This design was run with modified .lib files in place of the original ASAP7 PDK's. Gate delays, capacitances and power were changed (see the excerpt below), so these are not the results of the original ASAP7. The PDK's .lef, .gds and wire RC files are unchanged.

<file path="src/rtl/updown_counter_param.sv">
// ---------------------------------------------------------------------------
// updown_counter_param
//
// Parametrised up/down counter with a programmable step, an inclusive upper
// limit, wrap or saturate behaviour at the bounds, a synchronous load, a
// count enable and boundary flags. It is a drop-in generalisation of the
// fixed 8-bit up/down counter. Typical uses are event, timer and address
// counting where that counter is too narrow or too rigid.
//
// Parameters
//   WIDTH      counter width in bits (>= 2)
//   STEP_W     width of the step input (1..WIDTH)
//   RESET_VAL  count value after reset (must be <= the limit in use)
//
// Ports
//   clk       in   rising-edge clock
//   reset     in   synchronous active-high reset, highest priority
//   enable    in   advance the count by one step on this edge
//   reverse   in   0 = count up, 1 = count down
//   load      in   synchronous load strobe (beats enable)
//   load_val  in   value to load, clamped to limit
//   step      in   increment/decrement magnitude; 0 holds the count
//   limit     in   inclusive upper bound of the legal range [0, limit]
//   saturate  in   0 = wrap at the bounds, 1 = clamp at the bounds
//   count     out  registered counter value
//   wrap      out  registered one-cycle pulse: the last update wrapped or
//                  pulled an out-of-range count back into range
//   at_max    out  combinational, count == limit
//   at_zero   out  combinational, count == 0
// ---------------------------------------------------------------------------
module updown_counter_param #(
  parameter int               WIDTH     = 8,
  parameter int               STEP_W    = 4,
  parameter logic [WIDTH-1:0] RESET_VAL = '0
) (
  input  logic              clk,
  input  logic              reset,
  input  logic              enable,
  input  logic              reverse,
  input  logic              load,
  input  logic [WIDTH-1:0]  load_val,
  input  logic [STEP_W-1:0] step,
  input  logic [WIDTH-1:0]  limit,
  input  logic              saturate,
  output logic [WIDTH-1:0]  count,
  output logic              wrap,
  output logic              at_max,
  output logic              at_zero
);

  // One extra bit so that count + step and limit + 1 never overflow.
  localparam int EW = WIDTH + 1;

  logic [WIDTH-1:0] r_count;
  logic             r_wrap;

  logic [EW-1:0]    w_cnt_x;
  logic [EW-1:0]    w_step_x;
  logic [EW-1:0]    w_lim_x;
  logic [EW-1:0]    w_lim_p1;
  logic [EW-1:0]    w_sum;
  logic [EW-1:0]    w_diff;
  logic [EW-1:0]    w_up_wrap;
  logic [EW-1:0]    w_dn_wrap;
  logic             w_out_of_range;
  logic             w_step_zero;
  logic [WIDTH-1:0] w_load_clamped;
  logic [WIDTH-1:0] w_count_nxt;
  logic             w_wrap_nxt;

  assign w_cnt_x   = {1'b0, r_count};
  assign w_step_x  = {{(EW-STEP_W){1'b0}}, step};
  assign w_lim_x   = {1'b0, limit};
  assign w_lim_p1  = w_lim_x + EW'(1);

  assign w_sum     = w_cnt_x + w_step_x;
  assign w_diff    = w_cnt_x - w_step_x;

  // Wrapped results. Only consulted when the plain sum/diff leaves the range.
  // A step larger than the whole range (limit + 1) can still land outside
  // [0, limit] after one wrap; those cases fall back to the bound below.
  // For the down case a negative result underflows to a value far above
  // limit in EW bits, so the same "> limit" test catches it.
  assign w_up_wrap = w_sum - w_lim_p1;
  assign w_dn_wrap = w_cnt_x + w_lim_p1 - w_step_x;

  // limit may be lowered below the current count at any time.
  assign w_out_of_range = (w_cnt_x > w_lim_x);
  assign w_step_zero    = (step == '0);
  assign w_load_clamped = (load_val > limit) ? limit : load_val;

  always_comb begin
    w_count_nxt = r_count;
    w_wrap_nxt  = 1'b0;

    if (load) begin
      w_count_nxt = w_load_clamped;
    end else if (!enable || w_step_zero) begin
      w_count_nxt = r_count;
    end else if (w_out_of_range) begin
      w_count_nxt = reverse ? limit : '0;
      w_wrap_nxt  = 1'b1;
    end else if (!reverse) begin
      if (w_sum <= w_lim_x) begin
        w_count_nxt = w_sum[WIDTH-1:0];
      end else if (saturate) begin
        w_count_nxt = limit;
      end else begin
        w_count_nxt = (w_up_wrap <= w_lim_x) ? w_up_wrap[WIDTH-1:0] : '0;
        w_wrap_nxt  = 1'b1;
      end
    end else begin
      if (w_cnt_x >= w_step_x) begin
        w_count_nxt = w_diff[WIDTH-1:0];
      end else if (saturate) begin
        w_count_nxt = '0;
      end else begin
        w_count_nxt = (w_dn_wrap <= w_lim_x) ? w_dn_wrap[WIDTH-1:0] : limit;
        w_wrap_nxt  = 1'b1;
      end
    end
  end

  always_ff @(posedge clk) begin
    if (reset) begin
      r_count <= RESET_VAL;
      r_wrap  <= 1'b0;
    end else begin
      r_count <= w_count_nxt;
      r_wrap  <= w_wrap_nxt;
    end
  end

  assign count   = r_count;
  assign wrap    = r_wrap;
  assign at_max  = (r_count == limit);
  assign at_zero = (r_count == '0);

endmodule

</file>
<file path="config.mk">
export PLATFORM = asap7
export DESIGN_NAME = updown_counter_param
export DESIGN_NICKNAME = d
export VERILOG_FILES = /design/src/rtl/updown_counter_param.sv
export SDC_FILE = /design/constraint.sdc
export NUM_CORES = 1
export LEC_CHECK = 0
export ABC_AREA = 1
export ABC_CLOCK_PERIOD_IN_PS = 740
export BC_NLDM_LIB_FILES = /design/modified/asap7sc7p5t_AO_RVT_FF_nldm_211120.lib /design/modified/asap7sc7p5t_INVBUF_RVT_FF_nldm_220122.lib /design/modified/asap7sc7p5t_OA_RVT_FF_nldm_211120.lib /design/modified/asap7sc7p5t_SIMPLE_RVT_FF_nldm_211120.lib /design/modified/asap7sc7p5t_SEQ_RVT_FF_nldm_220123.lib
export BUFFER_PORTS_ARGS = -buffer_cell BUFx2_ASAP7_75t_R
export CAP_MARGIN = 5
export CORE_UTILIZATION = 44
export CORNER = BC
export CTS_CLUSTER_SIZE = 14
export DETAILED_ROUTE_END_ITERATION = 16
export GPL_ROUTABILITY_DRIVEN = 0
export PLACE_DENSITY_LB_ADDON = 0.2
export SLEW_MARGIN = 10
export SYNTH_ARGS = -nofsm -noshare
export SYNTH_HDL_FRONTEND = slang
export SYNTH_SLANG_ARGS = --single-unit
</file>
<file path="constraint.sdc">
# times in ps, capacitances in fF
create_clock -name clk -period 740 [get_ports clk]
set_clock_uncertainty 10 [all_clocks]
set_input_delay 111 -clock clk [delete_from_list [all_inputs] [get_ports clk]]
set_output_delay 111 -clock clk [all_outputs]
set_load 0.5 [all_outputs]
</file>
<file path="asap7_excerpts/config.mk">
# Excerpt of asap7/config.mk
# The design's config.mk overrides what is set with ?=.
export DONT_USE_CELLS          = *x1p*_ASAP7* *xp*_ASAP7*
export DONT_USE_CELLS          += SDF* ICG*
export MIN_ROUTING_LAYER       ?= M2
export MIN_CLK_ROUTING_LAYER   ?= M4
export MAX_ROUTING_LAYER       ?= M7
</file>
<file path="asap7_excerpts/tech.lef">
# Excerpt of asap7/lef/asap7_tech_1x_201209.lef
LAYER M2
  TYPE ROUTING ;
  DIRECTION HORIZONTAL ;
  WIDTH 0.018 ;
  PITCH 0.045 0.036 ;
END M2
LAYER M3
  TYPE ROUTING ;
  DIRECTION VERTICAL ;
  PITCH 0.036 ;
  WIDTH 0.018 ;
END M3
LAYER M4
  TYPE ROUTING ;
  DIRECTION HORIZONTAL ;
  PITCH 0.048 ;
  WIDTH 0.024 ;
END M4
LAYER M5
  TYPE ROUTING ;
  DIRECTION VERTICAL ;
  PITCH 0.048 ;
  WIDTH 0.024 ;
END M5
LAYER M6
  TYPE ROUTING ;
  DIRECTION HORIZONTAL ;
  PITCH 0.064 ;
  WIDTH 0.032 ;
END M6
LAYER M7
  TYPE ROUTING ;
  DIRECTION VERTICAL ;
  PITCH 0.064 ;
  WIDTH 0.032 ;
  TYPE ROUTING ;
  DIRECTION VERTICAL ;
END M7
# Excerpt of asap7/lef/asap7sc7p5t_28_R_1x_220121a.lef
SITE asap7sc7p5t
  CLASS CORE ;
  SIZE 0.054 BY 0.270 ;
END asap7sc7p5t
</file>
<file path="asap7_excerpts/setRC.tcl">
# Excerpt of asap7/setRC.tcl
# kohm/um and fF/um, for estimates until the routed wires are extracted.
set_layer_rc -layer M2 -resistance 4.62311E-02 -capacitance 1.84542E-01
set_layer_rc -layer M3 -resistance 3.63251E-02 -capacitance 1.53955E-01
set_layer_rc -layer M4 -resistance 2.03083E-02 -capacitance 1.89434E-01
set_layer_rc -layer M5 -resistance 1.93005E-02 -capacitance 1.71593E-01
set_layer_rc -layer M6 -resistance 1.18619E-02 -capacitance 1.76146E-01
set_layer_rc -layer M7 -resistance 1.25311E-02 -capacitance 1.47030E-01
set_wire_rc -signal -resistance 3.23151E-02 -capacitance 1.73323E-01
set_wire_rc -clock -resistance 5.13971E-02 -capacitance 1.44549E-01
</file>
<file path="asap7_excerpts/modified/cells.lib">
/* modified .lib (not the original values) */
/* An excerpt, not the whole library; the values are the modified ones that the flow read. It holds,
   for a selection of cell families, the type with the most instances after synthesis (run 1). It
   also covers part of the worst setup path after layout (run 1). Delay tables are given for some
   arcs of that path, cut to the rows and columns near its slews and loads. Of an arc's conditions,
   only those that set its delay on the path are kept. The other tables are samples, cut to their
   first index points. All files have the units and conditions of the first. Everything else is left
   out. */
/* /design/modified/asap7sc7p5t_AO_RVT_FF_nldm_211120.lib (modified) */
library (asap7sc7p5t_AO_RVT_FF_nldm_211120) {
  delay_model : table_lookup;
  capacitive_load_unit (1,ff);
  leakage_power_unit : "1pW";
  time_unit : "1ps";
  voltage_unit : "1V";
  nom_voltage : 0.77;
  lu_table_template (delay_template_7x7_x1) {
    variable_1 : input_net_transition;
    variable_2 : total_output_net_capacitance;
  }
  power_lut_template (power_template_7x7_x1) {
    variable_1 : input_transition_time;
    variable_2 : total_output_net_capacitance;
  }
  cell (AOI21x1_ASAP7_75t_R) {
    area : 0.11664;
    leakage_power () {
      value : 102.607;
    }
    pin (Y) {
      direction : output;
      function : "(!A1 * !B) + (!A2 * !B)";
      internal_power () {
        related_pin : "B";
        when : "(!A1 * !A2)";
        rise_power (power_template_7x7_x1) {
          index_1 ("5, 10");
          index_2 ("0.36, 0.72");
          values ( \
            "0.386512, 0.392203", \
            "0.380007, 0.383165" \
          );
        }
      }
    }
    pin (A1) {
      direction : input;
      capacitance : 1.07862;
    }
    pin (A2) {
      direction : input;
      capacitance : 0.9481;
    }
    pin (B) {
      direction : input;
      capacitance : 1.08021;
    }
  }
  cell (AOI22x1_ASAP7_75t_R) {
    area : 0.1458;
    pin (Y) {
      direction : output;
      function : "(!A1 * !B1) + (!A1 * !B2) + (!A2 * !B1) + (!A2 * !B2)";
      timing () {
        related_pin : "B2";
        timing_sense : negative_unate;
        timing_type : combinational;
        when : "(!A1 * !A2 * B1)";
        cell_fall (delay_template_7x7_x1) {
          index_1 ("20, 40");
          index_2 ("0.72, 1.44, 2.88");
          values ( \
            "11.7763, 13.7084, 17.216", \
            "14.8722, 17.4129, 21.9391" \
          );
        }
      }
    }
    pin (A1) {
      direction : input;
      capacitance : 1.04305;
    }
    pin (A2) {
      direction : input;
      capacitance : 1.16142;
    }
    pin (B1) {
      direction : input;
      capacitance : 0.959775;
    }
    pin (B2) {
      direction : input;
      capacitance : 1.08625;
    }
  }
}
/* /design/modified/asap7sc7p5t_INVBUF_RVT_FF_nldm_220122.lib (modified) */
library (asap7sc7p5t_INVBUF_RVT_FF_nldm_211120) {
  lu_table_template (delay_template_7x7_x1) {
    variable_1 : input_net_transition;
    variable_2 : total_output_net_capacitance;
  }
  cell (BUFx2_ASAP7_75t_R) {
    area : 0.0729;
    leakage_power () {
      value : 119.161;
    }
    pin (Y) {
      direction : output;
      function : "A";
      timing () {
        related_pin : "A";
        timing_sense : positive_unate;
        timing_type : combinational;
        cell_rise (delay_template_7x7_x1) {
          index_1 ("5, 10");
          index_2 ("1.44, 2.88");
          values ( \
            "17.5812, 20.7497", \
            "19.6938, 22.8542" \
          );
        }
      }
    }
    pin (A) {
      direction : input;
      capacitance : 0.571272;
    }
  }
  cell (INVx1_ASAP7_75t_R) {
    area : 0.04374;
    leakage_power () {
      value : 87.0853;
    }
    pin (Y) {
      direction : output;
      function : "!A";
      timing () {
        related_pin : "A";
        timing_sense : negative_unate;
        timing_type : combinational;
        cell_rise (delay_template_7x7_x1) {
          index_1 ("10, 20, 40, 80");
          index_2 ("1.44, 2.88, 5.76");
          values ( \
            "11.9305, 17.12, 27.4554", \
            "15.7143, 21.861, 32.2019", \
            "20.9252, 29.1594, 41.6277", \
            "28.2747, 39.251, 56.0365" \
          );
        }
      }
    }
    pin (A) {
      direction : input;
      capacitance : 0.60167;
    }
  }
}
/* /design/modified/asap7sc7p5t_OA_RVT_FF_nldm_211120.lib (modified) */
library (asap7sc7p5t_OA_RVT_FF_nldm_211120) {
  lu_table_template (delay_template_7x7_x1) {
    variable_1 : input_net_transition;
    variable_2 : total_output_net_capacitance;
  }
  power_lut_template (power_template_7x7_x1) {
    variable_1 : input_transition_time;
    variable_2 : total_output_net_capacitance;
  }
  cell (OAI21x1_ASAP7_75t_R) {
    area : 0.11664;
    leakage_power () {
      value : 203.296;
    }
    pin (Y) {
      direction : output;
      function : "(!A1 * !A2) + (!B)";
      timing () {
        related_pin : "A1";
        timing_sense : negative_unate;
        timing_type : combinational;
        cell_rise (delay_template_7x7_x1) {
          index_1 ("10, 20");
          index_2 ("2.88, 5.76");
          values ( \
            "12.3763, 18.5223", \
            "15.0843, 21.2805" \
          );
        }
      }
      internal_power () {
        related_pin : "B";
        when : "(!A1 * A2)";
        rise_power (power_template_7x7_x1) {
          index_1 ("5, 10, 20");
          index_2 ("0.72, 1.44, 2.88");
          values ( \
            "0.63663, 0.64894, 0.666061", \
            "0.621882, 0.62931, 0.645005", \
            "0.622058, 0.627695, 0.633568" \
          );
        }
      }
    }
    pin (A1) {
      direction : input;
      capacitance : 1.06572;
    }
    pin (A2) {
      direction : input;
      capacitance : 0.927871;
    }
    pin (B) {
      direction : input;
      capacitance : 1.18585;
    }
  }
}
/* /design/modified/asap7sc7p5t_SIMPLE_RVT_FF_nldm_211120.lib (modified) */
library (asap7sc7p5t_SIMPLE_RVT_FF_nldm_250407) {
  lu_table_template (delay_template_7x7) {
    variable_1 : input_net_transition;
    variable_2 : total_output_net_capacitance;
  }
  power_lut_template (power_template_7x7) {
    variable_1 : input_transition_time;
    variable_2 : total_output_net_capacitance;
  }
  cell (AND2x2_ASAP7_75t_R) {
    area : 0.08748;
    pin (Y) {
      direction : output;
      function : "(A * B)";
      timing () {
        related_pin : "A";
        timing_sense : positive_unate;
        timing_type : combinational;
        cell_fall (delay_template_7x7) {
          index_1 ("10, 20, 40");
          index_2 ("1.44, 2.88");
          values ( \
            "17.1494, 19.4959", \
            "20.6083, 22.956", \
            "26.0849, 28.5361" \
          );
        }
      }
    }
    pin (A) {
      direction : input;
      capacitance : 0.446766;
    }
    pin (B) {
      direction : input;
      capacitance : 0.455839;
    }
  }
  cell (AND3x1_ASAP7_75t_R) {
    area : 0.08748;
    cell_leakage_power : 99.3027;
    leakage_power () {
      value : 99.3027;
    }
    pin (Y) {
      direction : output;
      function : "(A * B * C)";
    }
    pin (A) {
      direction : input;
      capacitance : 0.516124;
    }
    pin (B) {
      direction : input;
      capacitance : 0.483833;
    }
    pin (C) {
      direction : input;
      capacitance : 0.509879;
    }
  }
  cell (FAx1_ASAP7_75t_R) {
    area : 0.20412;
    cell_leakage_power : 293.769;
    leakage_power () {
      value : 293.769;
    }
    pin (CON) {
      direction : output;
      function : "(!A * !B) + (!A * !CI) + (!B * !CI)";
      timing () {
        related_pin : "CI";
        timing_sense : negative_unate;
        timing_type : combinational;
        when : "(!A * B)";
        cell_rise (delay_template_7x7) {
          index_1 ("5, 10");
          index_2 ("0.72, 1.44");
          values ( \
            "13.2053, 17.0099", \
            "14.6022, 18.4314" \
          );
        }
      }
    }
    pin (SN) {
      direction : output;
      function : "(A * B * !CI) + (A * !B * CI) + (!A * B * CI) + (!A * !B * !CI)";
    }
    pin (A) {
      direction : input;
      capacitance : 2.32934;
    }
    pin (B) {
      direction : input;
      capacitance : 2.55586;
    }
    pin (CI) {
      direction : input;
      capacitance : 1.88247;
    }
  }
  cell (NAND2x1_ASAP7_75t_R) {
    area : 0.08748;
    cell_leakage_power : 197.892;
    leakage_power () {
      value : 197.892;
    }
    pin (Y) {
      direction : output;
      function : "(!A) + (!B)";
      timing () {
        related_pin : "B";
        timing_sense : negative_unate;
        timing_type : combinational;
        cell_fall (delay_template_7x7) {
          index_1 ("20, 40, 80");
          index_2 ("1.44, 2.88, 5.76");
          values ( \
            "14.2409, 19.768, 28.5647", \
            "17.5574, 24.8684, 36.2771", \
            "21.0342, 30.8401, 46.1009" \
          );
        }
      }
    }
    pin (A) {
      direction : input;
      capacitance : 0.841604;
    }
    pin (B) {
      direction : input;
      capacitance : 0.842829;
    }
  }
  cell (NOR2x1_ASAP7_75t_R) {
    area : 0.08748;
    cell_leakage_power : 102.755;
    leakage_power () {
      value : 102.755;
    }
    pin (Y) {
      direction : output;
      function : "(!A * !B)";
      timing () {
        related_pin : "B";
        timing_sense : negative_unate;
        timing_type : combinational;
        cell_fall (delay_template_7x7) {
          index_1 ("10, 20");
          index_2 ("0.72, 1.44");
          values ( \
            "8.65436, 11.0682", \
            "10.7486, 13.9403" \
          );
        }
      }
    }
    pin (A) {
      direction : input;
      capacitance : 1.24196;
    }
    pin (B) {
      direction : input;
      capacitance : 1.25878;
    }
  }
  cell (OR2x2_ASAP7_75t_R) {
    area : 0.08748;
    cell_leakage_power : 178.354;
    leakage_power () {
      value : 178.354;
    }
    pin (Y) {
      direction : output;
      function : "(A) + (B)";
      timing () {
        related_pin : "A";
        timing_sense : positive_unate;
        timing_type : combinational;
        cell_rise (delay_template_7x7) {
          index_1 ("5, 10");
          index_2 ("1.44, 2.88, 5.76");
          values ( \
            "15.4264, 17.9701, 22.4544", \
            "17.112, 19.6491, 24.1417" \
          );
        }
      }
    }
    pin (A) {
      direction : input;
      capacitance : 0.574119;
    }
    pin (B) {
      direction : input;
      capacitance : 0.572042;
    }
  }
  cell (XOR2x2_ASAP7_75t_R) {
    area : 0.16038;
    cell_leakage_power : 242.889;
    leakage_power () {
      value : 242.889;
    }
    pin (Y) {
      direction : output;
      function : "(A * !B) + (!A * B)";
      timing () {
        related_pin : "A";
        timing_sense : non_unate;
        timing_type : combinational;
        cell_rise (delay_template_7x7) {
          index_1 ("5, 10, 20");
          index_2 ("1.44, 2.88");
          values ( \
            "18.542, 20.6172", \
            "19.7198, 21.7983", \
            "21.7682, 23.8484" \
          );
        }
      }
      internal_power () {
        related_pin : "B";
        rise_power (power_template_7x7) {
          index_1 ("5, 10");
          index_2 ("1.44, 2.88");
          values ( \
            "1.78527, 1.80392", \
            "1.76837, 1.79078" \
          );
        }
      }
    }
    pin (A) {
      direction : input;
      capacitance : 0.886285;
    }
    pin (B) {
      direction : input;
      capacitance : 0.962749;
    }
  }
}
/* /design/modified/asap7sc7p5t_SEQ_RVT_FF_nldm_220123.lib (modified) */
library (asap7sc7p5t_SEQ_RVT_FF_nldm_220123) {
  lu_table_template (delay_template_7x7) {
    variable_1 : input_net_transition;
    variable_2 : total_output_net_capacitance;
  }
  cell (DFFHQNx1_ASAP7_75t_R) {
    area : 0.2916;
    leakage_power () {
      value : 286.326;
    }
    pin (QN) {
      direction : output;
      function : "IQN";
      timing () {
        related_pin : "CLK";
        timing_sense : non_unate;
        timing_type : rising_edge;
        cell_rise (delay_template_7x7) {
          index_1 ("10, 20, 40");
          index_2 ("5.76, 11.52");
          values ( \
            "72.3646, 94.0858", \
            "75.8728, 97.5743", \
            "80.9169, 102.618" \
          );
        }
      }
    }
    pin (CLK) {
      direction : input;
      capacitance : 0.51679;
    }
    pin (D) {
      direction : input;
      capacitance : 0.615136;
    }
    ff (IQN,IQNN) {
      clocked_on : "CLK";
      next_state : "!D";
    }
  }
}
</file>
Results with the modified .lib:
======== Word-level counts from Yosys, hierarchy flattened ========
Index checks and enable logic that the tools add are counted.
operators by class
  reduce and logical (&&, ||, !) cells .... 5
  mux-type cells .......................... 17
  eq/ne operators ......................... 2
  add/subtract/negate cells ............... 6
  order comparisons ....................... 6
operator list
  cell                 number
  $mux 8               12
  $le 9x8->1           3
  $gt 8x8->1           2
  $add 8x1->9 const B  1
  $add 8x4->9          1
  $add 8x9->9          1
  $sub 9x4->9          1
  $sub 9x9->9          1
  $eq 8x8->1           1
  $ge 8x4->1           1
  $logic_not 8->1      1
  $sub 8x4->8          1
  $mux 1               5
  $logic_not 4->1      1
  $reduce_or 3->1      1
  $ne 2x2->1 const B   1
  $logic_not 1->1      1
  $logic_or 1x1->1     1
word-level totals
  logic and storage cells ................. 38
  output and inout bits ................... 11
  input bits .............................. 26
  register bits after elaboration ......... 9

======== Longest topological paths before layout ========
Gate-level depths: netlist (run 1).
  word-level depth ........................ 11
  gate-level depth with buffers ........... 25
  depth with buffers taken out ............ 24

======== Least setup slack after synthesis (run 1) ========
Ideal clock, no wire load.
  path kind ............................... input -> register
  start ................................... input step[0]
  end ..................................... register r_count[3], in the netlist count[3]
  setup slack ............................. 140.4 ps
  required time ........................... 709.3 ps
  arrival time ............................ 568.9 ps
  library setup time ...................... 20.7 ps
  stages on the path ...................... 24
  path buffers ............................ 1
  cells stage by stage .................... BUFx2 > AND2x2 > FAx1 > INVx1 > FAx1 > INVx1 > FAx1 > INVx1 > FAx1 > NAND2x1 > AND2x2 > AO21x1 > AOI21x1 > NOR2x1 > OA21x2 > OAI21x1 > AOI22x1 > OAI21x1 > OAI21x1 > OAI21x1 > AOI21x1 > AOI21x1 > OAI21x1 > AOI21x1
on the way
  word-level cells in the longest chain between the ends .. 10
  elaborated cells on any way between the ends .. 21
  those cells by class .................... add/sub (4); order compare (4); eq/ne (1); mux (10); reduce/logical (2)
RTL lines
  element               line  source
  from (decl)           42    input logic [STEP_W-1:0] step,
  $add 8x4->9           76    assign w_sum = w_cnt_x + w_step_x;
  $sub 9x9->9           84    assign w_up_wrap = w_sum - w_lim_p1;
  $le 9x8->1            109   w_count_nxt = (w_up_wrap <= w_lim_x) ? w_up_wrap[WIDTH-1:0] : '0;
  $mux 8                109
  $mux 8                106   end else if (saturate) begin
  $mux 8                104   if (w_sum <= w_lim_x) begin
  $mux 8                103   end else if (!reverse) begin
  $mux 8                100   end else if (w_out_of_range) begin
  $mux 8                98    end else if (!enable || w_step_zero) begin
  $mux 8                96    if (load) begin
  to (signal assigned)  129   r_count <= w_count_nxt;
  to (decl)             54    logic [WIDTH-1:0] r_count;
Several ways; a longest one is shown, not always the timed one. The select of a mux whose other input is x is not followed.
A chain may end at the register's enable or synchronous reset.

======== Worst setup path in the final report (run 1) ========
  start ................................... register r_count[0], in the netlist count[0]
  end ..................................... register r_count[1], in the netlist count[1]
on the way
  word-level cells in the longest chain between the ends .. 10
  elaborated cells on any way between the ends .. 20
  those cells by class .................... add/sub (5); order compare (5); mux (10)
RTL lines
  element                                     line
  $add 8x9->9 or $add 8x4->9 (tied branches)  85, 76
  $sub 9x4->9 or $sub 9x9->9 (tied branches)  85, 84
  $le 9x8->1 (on tied branches)               118, 109
  $mux 8 (on tied branches)                   118, 109
  $mux 8 (on tied branches)                   115, 106
  $mux 8 (on tied branches)                   113, 104
  $mux 8                                      103
  $mux 8 (*)                                  100
  $mux 8 (*)                                  98
  $mux 8 (*)                                  96
Every way passes the cells marked *; elsewhere a longest branch is shown, timed or not. The select of a mux whose other input is x is not followed.

======== Use of the excerpt's cells after synthesis (run 1) ========
instances and area
  library cell                   number  total area (um^2)
  INVx1                          63      2.756
  OAI21x1                        59      6.882
  XOR2x2                         40      6.415
  AOI21x1                        34      3.966
  NOR2x1                         34      2.974
  NAND2x1                        28      2.449
  AND3x1                         26      2.274
  AND2x2                         23      2.012
  FAx1                           14      2.858
  BUFx2                          13      0.948
  DFFHQNx1                       9       2.624
  AOI22x1                        6       0.875
  OR2x2                          4       0.350
  types not in the excerpt (30)  125     14.230
  total                          478     51.613

======== Slew, load and delay along the final worst setup path (run 1) ========
Extracted parasitics: loads include the wires, and delays are computed at the effective capacitance, not at the whole load.
launch
  path kind ............................... register -> register
  launch clock arrival .................... 48.9 ps
arcs
  library cell  arc        edges         input wire delay (ps)  input slew (ps)  fanout  output load (fF)  cell delay (ps)  output arrival (ps)
  DFFHQNx1      CLK -> QN  rise -> rise  0.0                    14.5             7       6.63              76.7             125.6
  INVx1         A -> Y     rise -> fall  1.4                    65.8             3       2.50              27.6             154.6
  AND2x2        A -> Y     fall -> fall  0.1                    36.1             1       1.92              25.8             180.4
  FAx1          CI -> CON  fall -> rise  0.1                    9.7              2       1.33              17.8             198.3
  INVx1         A -> Y     rise -> fall  0.1                    33.5             2       3.07              24.1             222.4
  FAx1          CI -> SN   fall -> fall  0.2                    31.0             4       2.99              60.9             283.5
  INVx1         A -> Y     fall -> rise  0.3                    61.7             1       2.61              32.8             316.6
  FAx1          B -> CON   rise -> fall  0.2                    40.8             1       0.63              19.8             336.5
  INVx1         A -> Y     fall -> rise  0.0                    26.4             3       4.06              28.6             365.1
  FAx1          CI -> SN   rise -> rise  0.2                    40.8             3       2.83              59.8             425.2
  NAND2x1       B -> Y     rise -> fall  0.2                    61.4             2       1.61              20.4             445.8
  AND2x2        A -> Y     fall -> fall  0.1                    28.8             1       0.61              21.6             467.5
  AO21x1        A1 -> Y    fall -> fall  0.0                    6.1              1       1.15              16.6             484.2
  AOI21x1       B -> Y     fall -> rise  0.1                    11.0             2       2.27              14.0             498.3
  NOR2x1        B -> Y     rise -> fall  0.2                    19.9             1       0.61              10.2             508.7
  OA21x2        A1 -> Y    fall -> fall  0.0                    17.9             1       1.46              16.6             525.3
  OAI21x1       B -> Y     fall -> rise  0.1                    7.0              2       1.80              5.6              531.0
  AOI22x1       B2 -> Y    rise -> fall  0.2                    21.2             1       1.12              13.0             544.2
  OAI21x1       A1 -> Y    fall -> rise  0.1                    19.4             3       3.52              16.2             560.5
  OAI21x1       B -> Y     rise -> fall  0.2                    23.2             5       5.71              18.1             578.9
  OAI21x1       A2 -> Y    fall -> rise  0.9                    27.5             1       1.02              10.6             590.3
  AOI21x1       A2 -> Y    rise -> fall  0.1                    14.8             1       1.14              9.0              599.4
  AOI21x1       A1 -> Y    fall -> rise  0.1                    12.1             1       1.22              10.3             609.7
  OAI21x1       A2 -> Y    rise -> fall  0.1                    24.0             1       1.06              8.1              617.9
  AOI21x1       A2 -> Y    fall -> rise  0.1                    15.0             1       0.68              10.0             628.1
end of the path
  arrival time ............................ 628.1 ps
  required time ........................... 770.2 ps
  setup slack ............................. 142.1 ps

Results with the modified .lib:
==> results_dict.tcl, run 1 <==
set metrics [dict create \
    critPathCaptureType "flip-flop" \
    cts_tree "built" \
    synthesis.nets 518 \
    ys_seq_area_share_pct 5.08 \
    r2r_cells 24 \
    grt-ovfl-total 0 \
    powerDensity_nw_per_um2 6880 \
    syn-cell-area_um2 51.6 \
    r2r_slack_ps 142 \
    sw_frac_of_total_pct 43.7 \
    reg2reg_from "count[0]$_SDFFE_PP0P_" \
    maxSlewViolCount 0 \
    wl_um 1130 \
    min_path_type "reg2reg" \
    fin_crit_ps 598 \
    drt_first_pass_iters 3 \
    leakagePower_nw 63.5 \
    vdd_drop_max_mv 2.23 \
    ant_nets 0 \
    postCtsSetupBuffers 0 \
    core-area_um2 114 \
    area_delta_synth_final_pct 5.57 \
    clk_pin_slew_worst_paths_ps 15 \
    cts-hold-fix-buffers 0 \
    finalSetupViolCount 0 \
    dpl_cell_area_um2 54.1 \
    grt_max_degree 24 \
    critPathLaunchType "flip-flop" \
    critPathRequiredTime_ps 770 \
    final_area_um2 54.5 \
    io_buffers 36 \
    p_int_mw 0.211 \
    numCtsBuffers 3 \
    max-cap-violations 0 \
    seqPwrFrac_pct 8.4 \
    rsz0062_at_grt "no" \
    dp_slack_ps 108 \
    worst_slew_margin_rel_pct 64.1 \
    crit_end "count[1]$_SDFFE_PP0P_" \
    hold_start "count[2]$_SDFFE_PP0P_" \
    fin_setup_tns_ps 0 \
    drtIter0Drc 116 \
    netlist.area_leader.share_pct 13.3 \
    wl_per_cell_um 1.98 \
    syn_inst 478 \
    via_count 4018 \
    cts-root-buf "BUFx4" \
    grt_pass1_vias 3794 \
    syn_area_per_cell_um2 0.108 \
    dp_hpwl_um 961 \
    start_util_pct 45.4 \
    cts_sinks 9 \
    cts_resized 0 \
    tightest_slew_ps 115 \
    max_freq_ghz 1.67 \
    ys_warn_count 1 \
    drt_drc_violations_left 0 \
    h-tree-depth 1 \
    clk_latency_ps 49 \
    p_sw_mw 0.164 \
    rr_endpoint "count[1]$_SDFFE_PP0P_" \
    cp_max_fo 7 \
    rows 39 \
    yosys.area.top_type "OAI21x1" \
    timing.final.crit_share_pct 80.8 \
    async_flop_share_pct 0 \
    status "complete, no violations" \
    via_per_inst 7.04 \
    fin_ws_ps 142 \
    die-area_um2 165 \
    synth_ff_type "DFFHQNx1" \
    critPathArrivalTime_ps 628 \
    clockBufferDepth 2 \
    final_nets 534 \
    die_w_um 12.8 \
    hold_viol 0 \
    layout_commonest_cell "INVx1" \
    drive_gt1_share_pct 32.0 \
    synth_cell_types 43 \
    pwr-share-comb_pct 85.0 \
    synth_area_leaders "OAI21x1 13%, XOR2x2 12%, AOI21x1 7.7%, AO21x1 5.8%, NOR2x1 5.8%" \
    die_h_um 12.8 \
    mostFrequentLayoutCells "63 x INVx1, 59 x OAI21x1, 40 x XOR2x2, 37 x BUFx2" \
    grt_pass1_wl_um 1820 \
    synth_seq_cells 9 \
    clkPwrFrac_pct 6.6 \
    ios 37 \
    utilization_pct 47.9 \
    gr-usage-all-layers_pct 8.43 \
    crit_path_start "count[0]$_SDFFE_PP0P_" \
    n_antenna_cell 0 \
    crit_type "reg2reg" \
    hold_ws_ps 70.6 \
]
-- through the flow --
step / power, mW / instances
final: 0.375 / 571
after global routing: 0.389 / 571
after CTS: 0.375 / 571
after detailed placement: 0.350 / 567
after global placement: 0.348 / 567
after floorplan: 0.336 / 478
-- kinds of logic (layout without fill, tap and decap cells) --
logic type / after synthesis / in the layout / share of synthesized area, %
buffers and inverters: 99 / 114 / 11.5
flip-flops: 9 / 9 / 5.08
AO/OA/AOI/OAI: 176 / 176 / 39.2
adder cells (fa/ha/maj): 19 / 19 / 6.81
AND/OR/NAND/NOR: 130 / 130 / 23.3
XOR/XNOR: 45 / 45 / 14.1
-- worst max-delay path, cell delays in order (launching register included) --
cell,delay (ps)
DFFHQNx1,77
INVx1,28
AND2x2,26
FAx1,18
INVx1,24
FAx1,61
INVx1,33
FAx1,20
INVx1,29
FAx1,60
NAND2x1,20
AND2x2,22
AO21x1,17
AOI21x1,14
NOR2x1,10
OA21x2,17
OAI21x1,6
AOI22x1,13
OAI21x1,16
OAI21x1,18
OAI21x1,11
AOI21x1,9
AOI21x1,10
OAI21x1,8
AOI21x1,10
-- layout make-up --
type | count | area (um2)
fillers | 629 | 59.2
multi-input cells | 370 | 43.1
inverters | 73 | 3.44
repair buffers | 37 | 2.71
flip-flops and latches | 9 | 2.62
well taps | 78 | 2.27
clock buffers | 4 | 0.379
-- Yosys cell counts (4+ instances only) --
| cell type | instances |
|---|---|
| OAI21x1 | 59 |
| INVx2 | 5 |
| AOI22x1 | 6 |
| OA211x2 | 5 |
| BUFx3 | 7 |
| OA21x2 | 16 |
| NOR2x1 | 34 |
| MAJx2 | 5 |
| NAND2x1 | 28 |
| AND3x1 | 26 |
| AO22x1 | 9 |
| AO21x1 | 34 |
| INVx1 | 63 |
| BUFx2 | 13 |
| AOI21x1 | 34 |
| FAx1 | 14 |
| DFFHQNx1 | 9 |
| AND2x2 | 23 |
| OR2x2 | 4 |
| OA22x2 | 4 |
| XOR2x2 | 40 |
-- per-layer routing --
layer / vias to the layer above / GRT usage [%] / routed length (um)
M1: 1595 / - / -
M5: 0 / 1.20 / 20
M4: 22 / 0.947 / 102
M6: 0 / 0 / 0
M7: - / 0 / 0
M3: 214 / 17.1 / 550
M2: 2187 / 21.3 / 457
-- sequential cells by signal, summed over array words and instances (netlist names) --
signal	cells
count	8
wrap	1
-- power groups by stage --
| stage | Combinational (mW) | Sequential, mW | Clock [mW] |
|---|---|---|---|
| 2_1_floorplan | 0.308 | 0.0286 | 0 |
| 3_3_place_gp | 0.317 | 0.0319 | 0 |
| 3_5_place_dp | 0.318 | 0.0319 | 0 |
| 4_1_cts | 0.319 | 0.0313 | 0.0250 |
| 5_1_grt | 0.331 | 0.0316 | 0.0255 |
| 6_report | 0.319 | 0.0313 | 0.0249 |
-- worst min-delay path by stage --
stage                                 end  slack [ps]  depth (start not counted)
floorplan           count[2]$_SDFFE_PP0P_          62                          2
global route        count[2]$_SDFFE_PP0P_          73                          2
CTS                 count[2]$_SDFFE_PP0P_          70                          2
finish              count[2]$_SDFFE_PP0P_          71                          2
detailed placement  count[2]$_SDFFE_PP0P_          69                          2
global placement    count[2]$_SDFFE_PP0P_          69                          2
No activity file was read; power rests on OpenSTA's default activity.
==> run 2, diff against run 1 <==
ABC_CLOCK_PERIOD_IN_PS = 560   (was 740)
clock period = 560 ps   (was 740 ps; I/O delays follow)
Results with the modified .lib:
==> results_dict.tcl, run 2 (synthesis gave the netlist of run 1 again) <==
set metrics [dict create \
    rsz0062_at_grt "no" \
    clkPwrFrac_pct 6.4 \
    drt_first_pass_iters 3 \
    timing.final.crit_share_pct 95.2 \
    sw_frac_of_total_pct 42.6 \
    cts_resized 0 \
    start_util_pct 45.4 \
    worst_path_dominant_cell_family "adder cells" \
    hold_start "reset" \
    p_int_mw 0.295 \
    postCtsSetupBuffers 0 \
    dpl.cell_count 589 \
    utilization_pct 49.6 \
    p_sw_mw 0.220 \
    clk_latency_ps 49 \
    clockBufferDepth 2 \
    reg2reg_from "count[0]$_SDFFE_PP0P_" \
    rr_endpoint "count[1]$_SDFFE_PP0P_" \
    dp_hpwl_um 1010 \
    grt_max_degree 24 \
    grt-ovfl-total 0 \
    finalSetupViolCount 0 \
    vdd_drop_max_mv 3.49 \
    critPathMaxStageDelay_ps 67 \
    min_path_type "in2reg" \
    ant_nets 0 \
    via_count 4123 \
    worst_path_most_repeated_cell "OAI21x1" \
    max_freq_ghz 1.88 \
    cts_sinks 9 \
    route.m4.wl_um 90 \
    wl_m3_um 574 \
    slowest_stage "FAx1" \
    tightest_slew_ps 115 \
    core-area_um2 114 \
    io_buffers 36 \
    critPathRequiredTime_ps 590 \
    m2_length_um 482 \
    die_w_um 12.8 \
    maxSlewViolCount 0 \
    holdPathStages 3 \
    critPathArrivalTime_ps 563 \
    wl_um 1170 \
    final_area_um2 56.4 \
    via_per_inst 6.95 \
    clk_pin_slew_worst_paths_ps 15 \
    status "complete, no violations" \
    seqPwrFrac_pct 7.7 \
    dpl_cell_area_um2 56.1 \
    hold_viol 0 \
    final_nets 556 \
    largest_reg_flops 8 \
    gr-usage-all-layers_pct 8.88 \
    cts-hold-fix-buffers 0 \
    critPathCaptureType "flip-flop" \
    grt_pass1_vias 4035 \
    leakagePower_nw 65.8 \
    drive_gt1_share_pct 35.3 \
    cts-root-buf "BUFx4" \
    layout_commonest_cell "INVx1" \
    wl_per_cell_um 1.97 \
    die-area_um2 165 \
    grt_pass1_wl_um 1920 \
    r2r_cells 22 \
    area_delta_synth_final_pct 9.35 \
    worst_slew_margin_rel_pct 64.2 \
    ios 37 \
    critPathLaunchType "flip-flop" \
    rows 39 \
    drt_drc_violations_left 0 \
    cts_tree "built" \
    drtIter0Drc 88 \
    hold_end "count[2]$_SDFFE_PP0P_" \
    crit_type "reg2reg" \
    h-tree-depth 1 \
    fin_setup_tns_ps 0 \
    pwr-share-comb_pct 85.9 \
    cp_max_fo 5 \
    crit_path_cell_trace "INVx1 -> AND2x2 -> FAx1 -> FAx1 -> FAx1 -> INVx2 -> FAx1 -> NAND2x1 -> AND2x2 -> AO21x1 -> AOI21x1 -> NOR2x1 -> OA21x2 -> OAI21x1 -> AOI22x1 -> OAI21x1 -> OAI21x1 -> OAI21x1 -> AOI21x1 -> AOI21x1 -> OAI21x1 -> AOI21x1" \
    n_antenna_cell 0 \
    fin_cells 593 \
    die_h_um 12.8 \
    r2r_slack_ps 27 \
    numCtsBuffers 3 \
    powerDensity_nw_per_um2 9120 \
    fin_crit_ps 533 \
    cp_num_buf_inv 2 \
    mostFrequentLayoutCells "61 x INVx1, 59 x OAI21x1, 40 x XOR2x2, 37 x BUFx2" \
    max-cap-violations 0 \
]
==> run 2: cell types whose count changed in the layout (fill, tap and decap cells not counted) <==
cell / change
INVx2: +2
BUFx3: +22
INVx1: -2
==> run 2: how the worst max path moves through the flow <==
stage	from	endpoint	slack [ps]	cells past startpoint
after floorplan	step[0]	count[3]$_SDFFE_PP0P_	1	24
after global placement	limit[1]	count[5]$_SDFFE_PP0P_	5	21
after detailed placement	step[1]	count[1]$_SDFFE_PP0P_	-2	21
after CTS	count[0]$_SDFFE_PP0P_	count[6]$_SDFFE_PP0P_	30	22
after global routing	count[0]$_SDFFE_PP0P_	count[0]$_SDFFE_PP0P_	5	22
final	count[0]$_SDFFE_PP0P_	count[1]$_SDFFE_PP0P_	27	22
==> run 2: per-layer routing <==
layer | vias up | global-route usage (%) | part of all wire (%)
M2 | 2284 | 22.1 | 41
M6 | 0 | 0 | 0
M3 | 173 | 18.2 | 49
M5 | 0 | 1.43 | 2.0
M7 | - | 0 | 0
M4 | 28 | 1.07 | 7.7
M1 | 1638 | - | -
==> run 2: per-stage QoR <==
step / total power, mW / hold slack (ps) / setup WS (ps)
4_1_cts: 0.516 / 52.4 / 30.5
3_5_place_dp: 0.483 / 72.0 / -2.26
6_report: 0.515 / 53.0 / 27.0
5_1_grt: 0.534 / 53.2 / 5.02
2_1_floorplan: 0.445 / 62.0 / 0.983
3_3_place_gp: 0.480 / 71.5 / 4.79
==> run 2: worst register-to-register path, stage by stage, from the launching register on <==
cell and delay [ps]:
DFFHQNx1 55, INVx1 21, AND2x2 24, FAx1 67, FAx1 39, FAx1 24, INVx2 22, FAx1 58
NAND2x1 21, AND2x2 22, AO21x1 17, AOI21x1 14, NOR2x1 10, OA21x2 16, OAI21x1 6, AOI22x1 13
OAI21x1 17, OAI21x1 18, OAI21x1 12, AOI21x1 9, AOI21x1 10, OAI21x1 8, AOI21x1 10
==> run 2: power groups by stage <==
stage	registers (mW)	logic [mW]	clock network, mW
after floorplan	0.0378	0.407	0
after global placement	0.0404	0.440	0
after detailed placement	0.0405	0.442	0
after CTS	0.0396	0.443	0.0333
after global routing	0.0400	0.460	0.0339
final	0.0397	0.442	0.0328
==> run 2: layout make-up <==
| type | instances | area, um2 |
|---|---|---|
| clock buffers | 4 | 0.379 |
| flip-flops and latches | 9 | 2.62 |
| fillers | 671 | 57.3 |
| multi-input cells | 370 | 43.1 |
| inverters | 73 | 3.47 |
| well taps | 78 | 2.27 |
| repair buffers | 59 | 4.64 |
==> run 3, diff against run 2 <==
GPL_TIMING_DRIVEN = 0   (was not set)
RECOVER_POWER = 25   (was not set)
Results with the modified .lib:
==> results_dict.tcl, run 3 (synthesis gave the netlist of run 1 again) <==
set metrics [dict create \
    grt-ovfl-total 0 \
    reg2reg_from "count[0]$_SDFFE_PP0P_" \
    worst_slew_margin_rel_pct 73.9 \
    crit_type "in2reg" \
    critPathCaptureType "flip-flop" \
    core-area_um2 114 \
    final_nets 562 \
    drt_drc_violations_left 0 \
    gr-usage-all-layers_pct 8.70 \
    final_area_um2 57.3 \
    dp_hpwl_um 1000 \
    hold_viol 0 \
    status "complete, no violations" \
    h-tree-depth 1 \
    powerDensity_nw_per_um2 9480 \
    wl_um 1160 \
    clk_pin_slew_worst_paths_ps 15 \
    rows 39 \
    p_total_mw 0.543 \
    clk_latency_ps 49 \
    r2r_slack_ps 31 \
    layout_commonest_cell "INVx1" \
    die-area_um2 165 \
    die_h_um 12.8 \
    min_path_type "in2reg" \
    via_per_inst 6.91 \
    critPathArrivalTime_ps 560 \
    drtIter0Drc 54 \
    largest_reg_flops 8 \
    ios 37 \
    clockBufferDepth 2 \
    via_count 4141 \
    m2_length_um 475 \
    cts-hold-fix-buffers 0 \
    grt_pass1_wl_um 1890 \
    wl_per_cell_um 1.93 \
    fin_crit_ps 532 \
    cts_sinks 9 \
    cts-root-buf "BUFx4" \
    drive_gt1_share_pct 36.5 \
    numCtsBuffers 3 \
    critPathRequiredTime_ps 588 \
    rr_endpoint "count[1]$_SDFFE_PP0P_" \
    drt_first_pass_iters 3 \
    grt_pass1_vias 3944 \
    hold_start "reset" \
    vdd_drop_max_mv 3.29 \
    io_buffers 29 \
    start_util_pct 45.4 \
    maxSlewViolCount 0 \
    timing.final.crit_share_pct 95.0 \
    area_delta_synth_final_pct 11.1 \
    tightest_slew_ps 83.5 \
    critPathLaunchType "input port" \
    r2r_cells 25 \
    fillers 647 \
    rsz0062_at_grt "no" \
    grt_max_degree 11 \
    wl_m3_um 595 \
    holdPathStages 3 \
    n_antenna_cell 0 \
    cts_tree "built" \
    mostFrequentLayoutCells "60 x INVx1, 59 x OAI21x1, 42 x BUFx2, 40 x XOR2x2" \
    leakagePower_nw 67.2 \
    dpl_cell_area_um2 56.0 \
    finalSetupViolCount 0 \
    max-cap-violations 0 \
    die_w_um 12.8 \
    ant_nets 0 \
    cp_max_fo 10 \
    max_freq_ghz 1.88 \
    hold_end "count[3]$_SDFFE_PP0P_" \
    route.m4.wl_um 59 \
    utilization_pct 50.4 \
]
==> run 3: layout make-up <==
type | instances | area (um2) | area share (%)
Multi-Input combinational cell | 370 | 43.1 | 75.1
Inverter | 73 | 3.48 | 6.08
Timing Repair Buffer | 39 | 2.99 | 5.21
Sequential cell | 9 | 2.64 | 4.60
Buffer | 26 | 2.51 | 4.37
Tap cell | 78 | 2.27 | 3.97
Clock buffer | 4 | 0.379 | 0.661
==> run 3: worst max-delay path by stage <==
stage / startpoint / endpoint / slack [ps]
final: limit[1] / count[5]$_SDFFE_PP0P_ / 28
after global routing: limit[1] / count[5]$_SDFFE_PP0P_ / 6
after CTS: limit[1] / count[5]$_SDFFE_PP0P_ / 8
after detailed placement: count[1]$_SDFFE_PP0P_ / count[1]$_SDFFE_PP0P_ / -59
after global placement: count[1]$_SDFFE_PP0P_ / count[1]$_SDFFE_PP0P_ / -51
after floorplan: step[0] / count[3]$_SDFFE_PP0P_ / 1
==> run 3: worst max-delay path: stages <==
cell     delay (ps)
BUFx2            19
BUFx2            39
XOR2x2           26
INVx1            14
FAx1             32
INVx1            21
FAx1             24
INVx1            24
AOI21x1          13
OA21x2           18
INVx1            18
FAx1             41
BUFx3            27
AOI22x1          13
OAI21x1          11
OAI21x1           6
OAI21x1          10
AOI22x1          13
OAI21x1          11
BUFx12f          23
NOR2x2           20
OAI21x1           9
OAI21x1           7
AND2x2           16
OAI21x1           7
AOI21x1          10
==> run 3: timing repair <==
action,in CTS,in global routing
pin swaps,2,2
setup endpoints to repair,8,7
endpoints found under the hold margin,0,0
setup buffers,4,6
resized for setup,1,2
==> run 3: metrics by stage <==
stage          setup TNS [ps]  instances  worst slack, ps  hold slack [ps]
3_3_place_gp             -382        585            -51.1             69.4
5_1_grt                     0        599             5.67             53.1
6_report                    0        599             28.0             52.6
3_5_place_dp             -434        585            -59.3             69.3
2_1_floorplan               0        478            0.983             62.0
4_1_cts                     0        593             8.14             52.1
==> run 3: where the power goes <==
group	internal (mW)	leakage, nW	switching, mW
logic	0.260	64.0	0.214
clock network	0.0241	0.372	0.00875
registers	0.0347	2.83	0.00191
==> run 3: metal layers <==
| metal | vias up | part of all wire (%) | GRT usage, % |
|---|---|---|---|
| M1 | 1652 | - | - |
| M2 | 2282 | 41 | 20.6 |
| M3 | 179 | 51 | 18.7 |
| M4 | 28 | 5.1 | 0.899 |
| M5 | 0 | 2.2 | 1.48 |
| M6 | 0 | 0 | 0 |
| M7 | - | 0 | 0 |
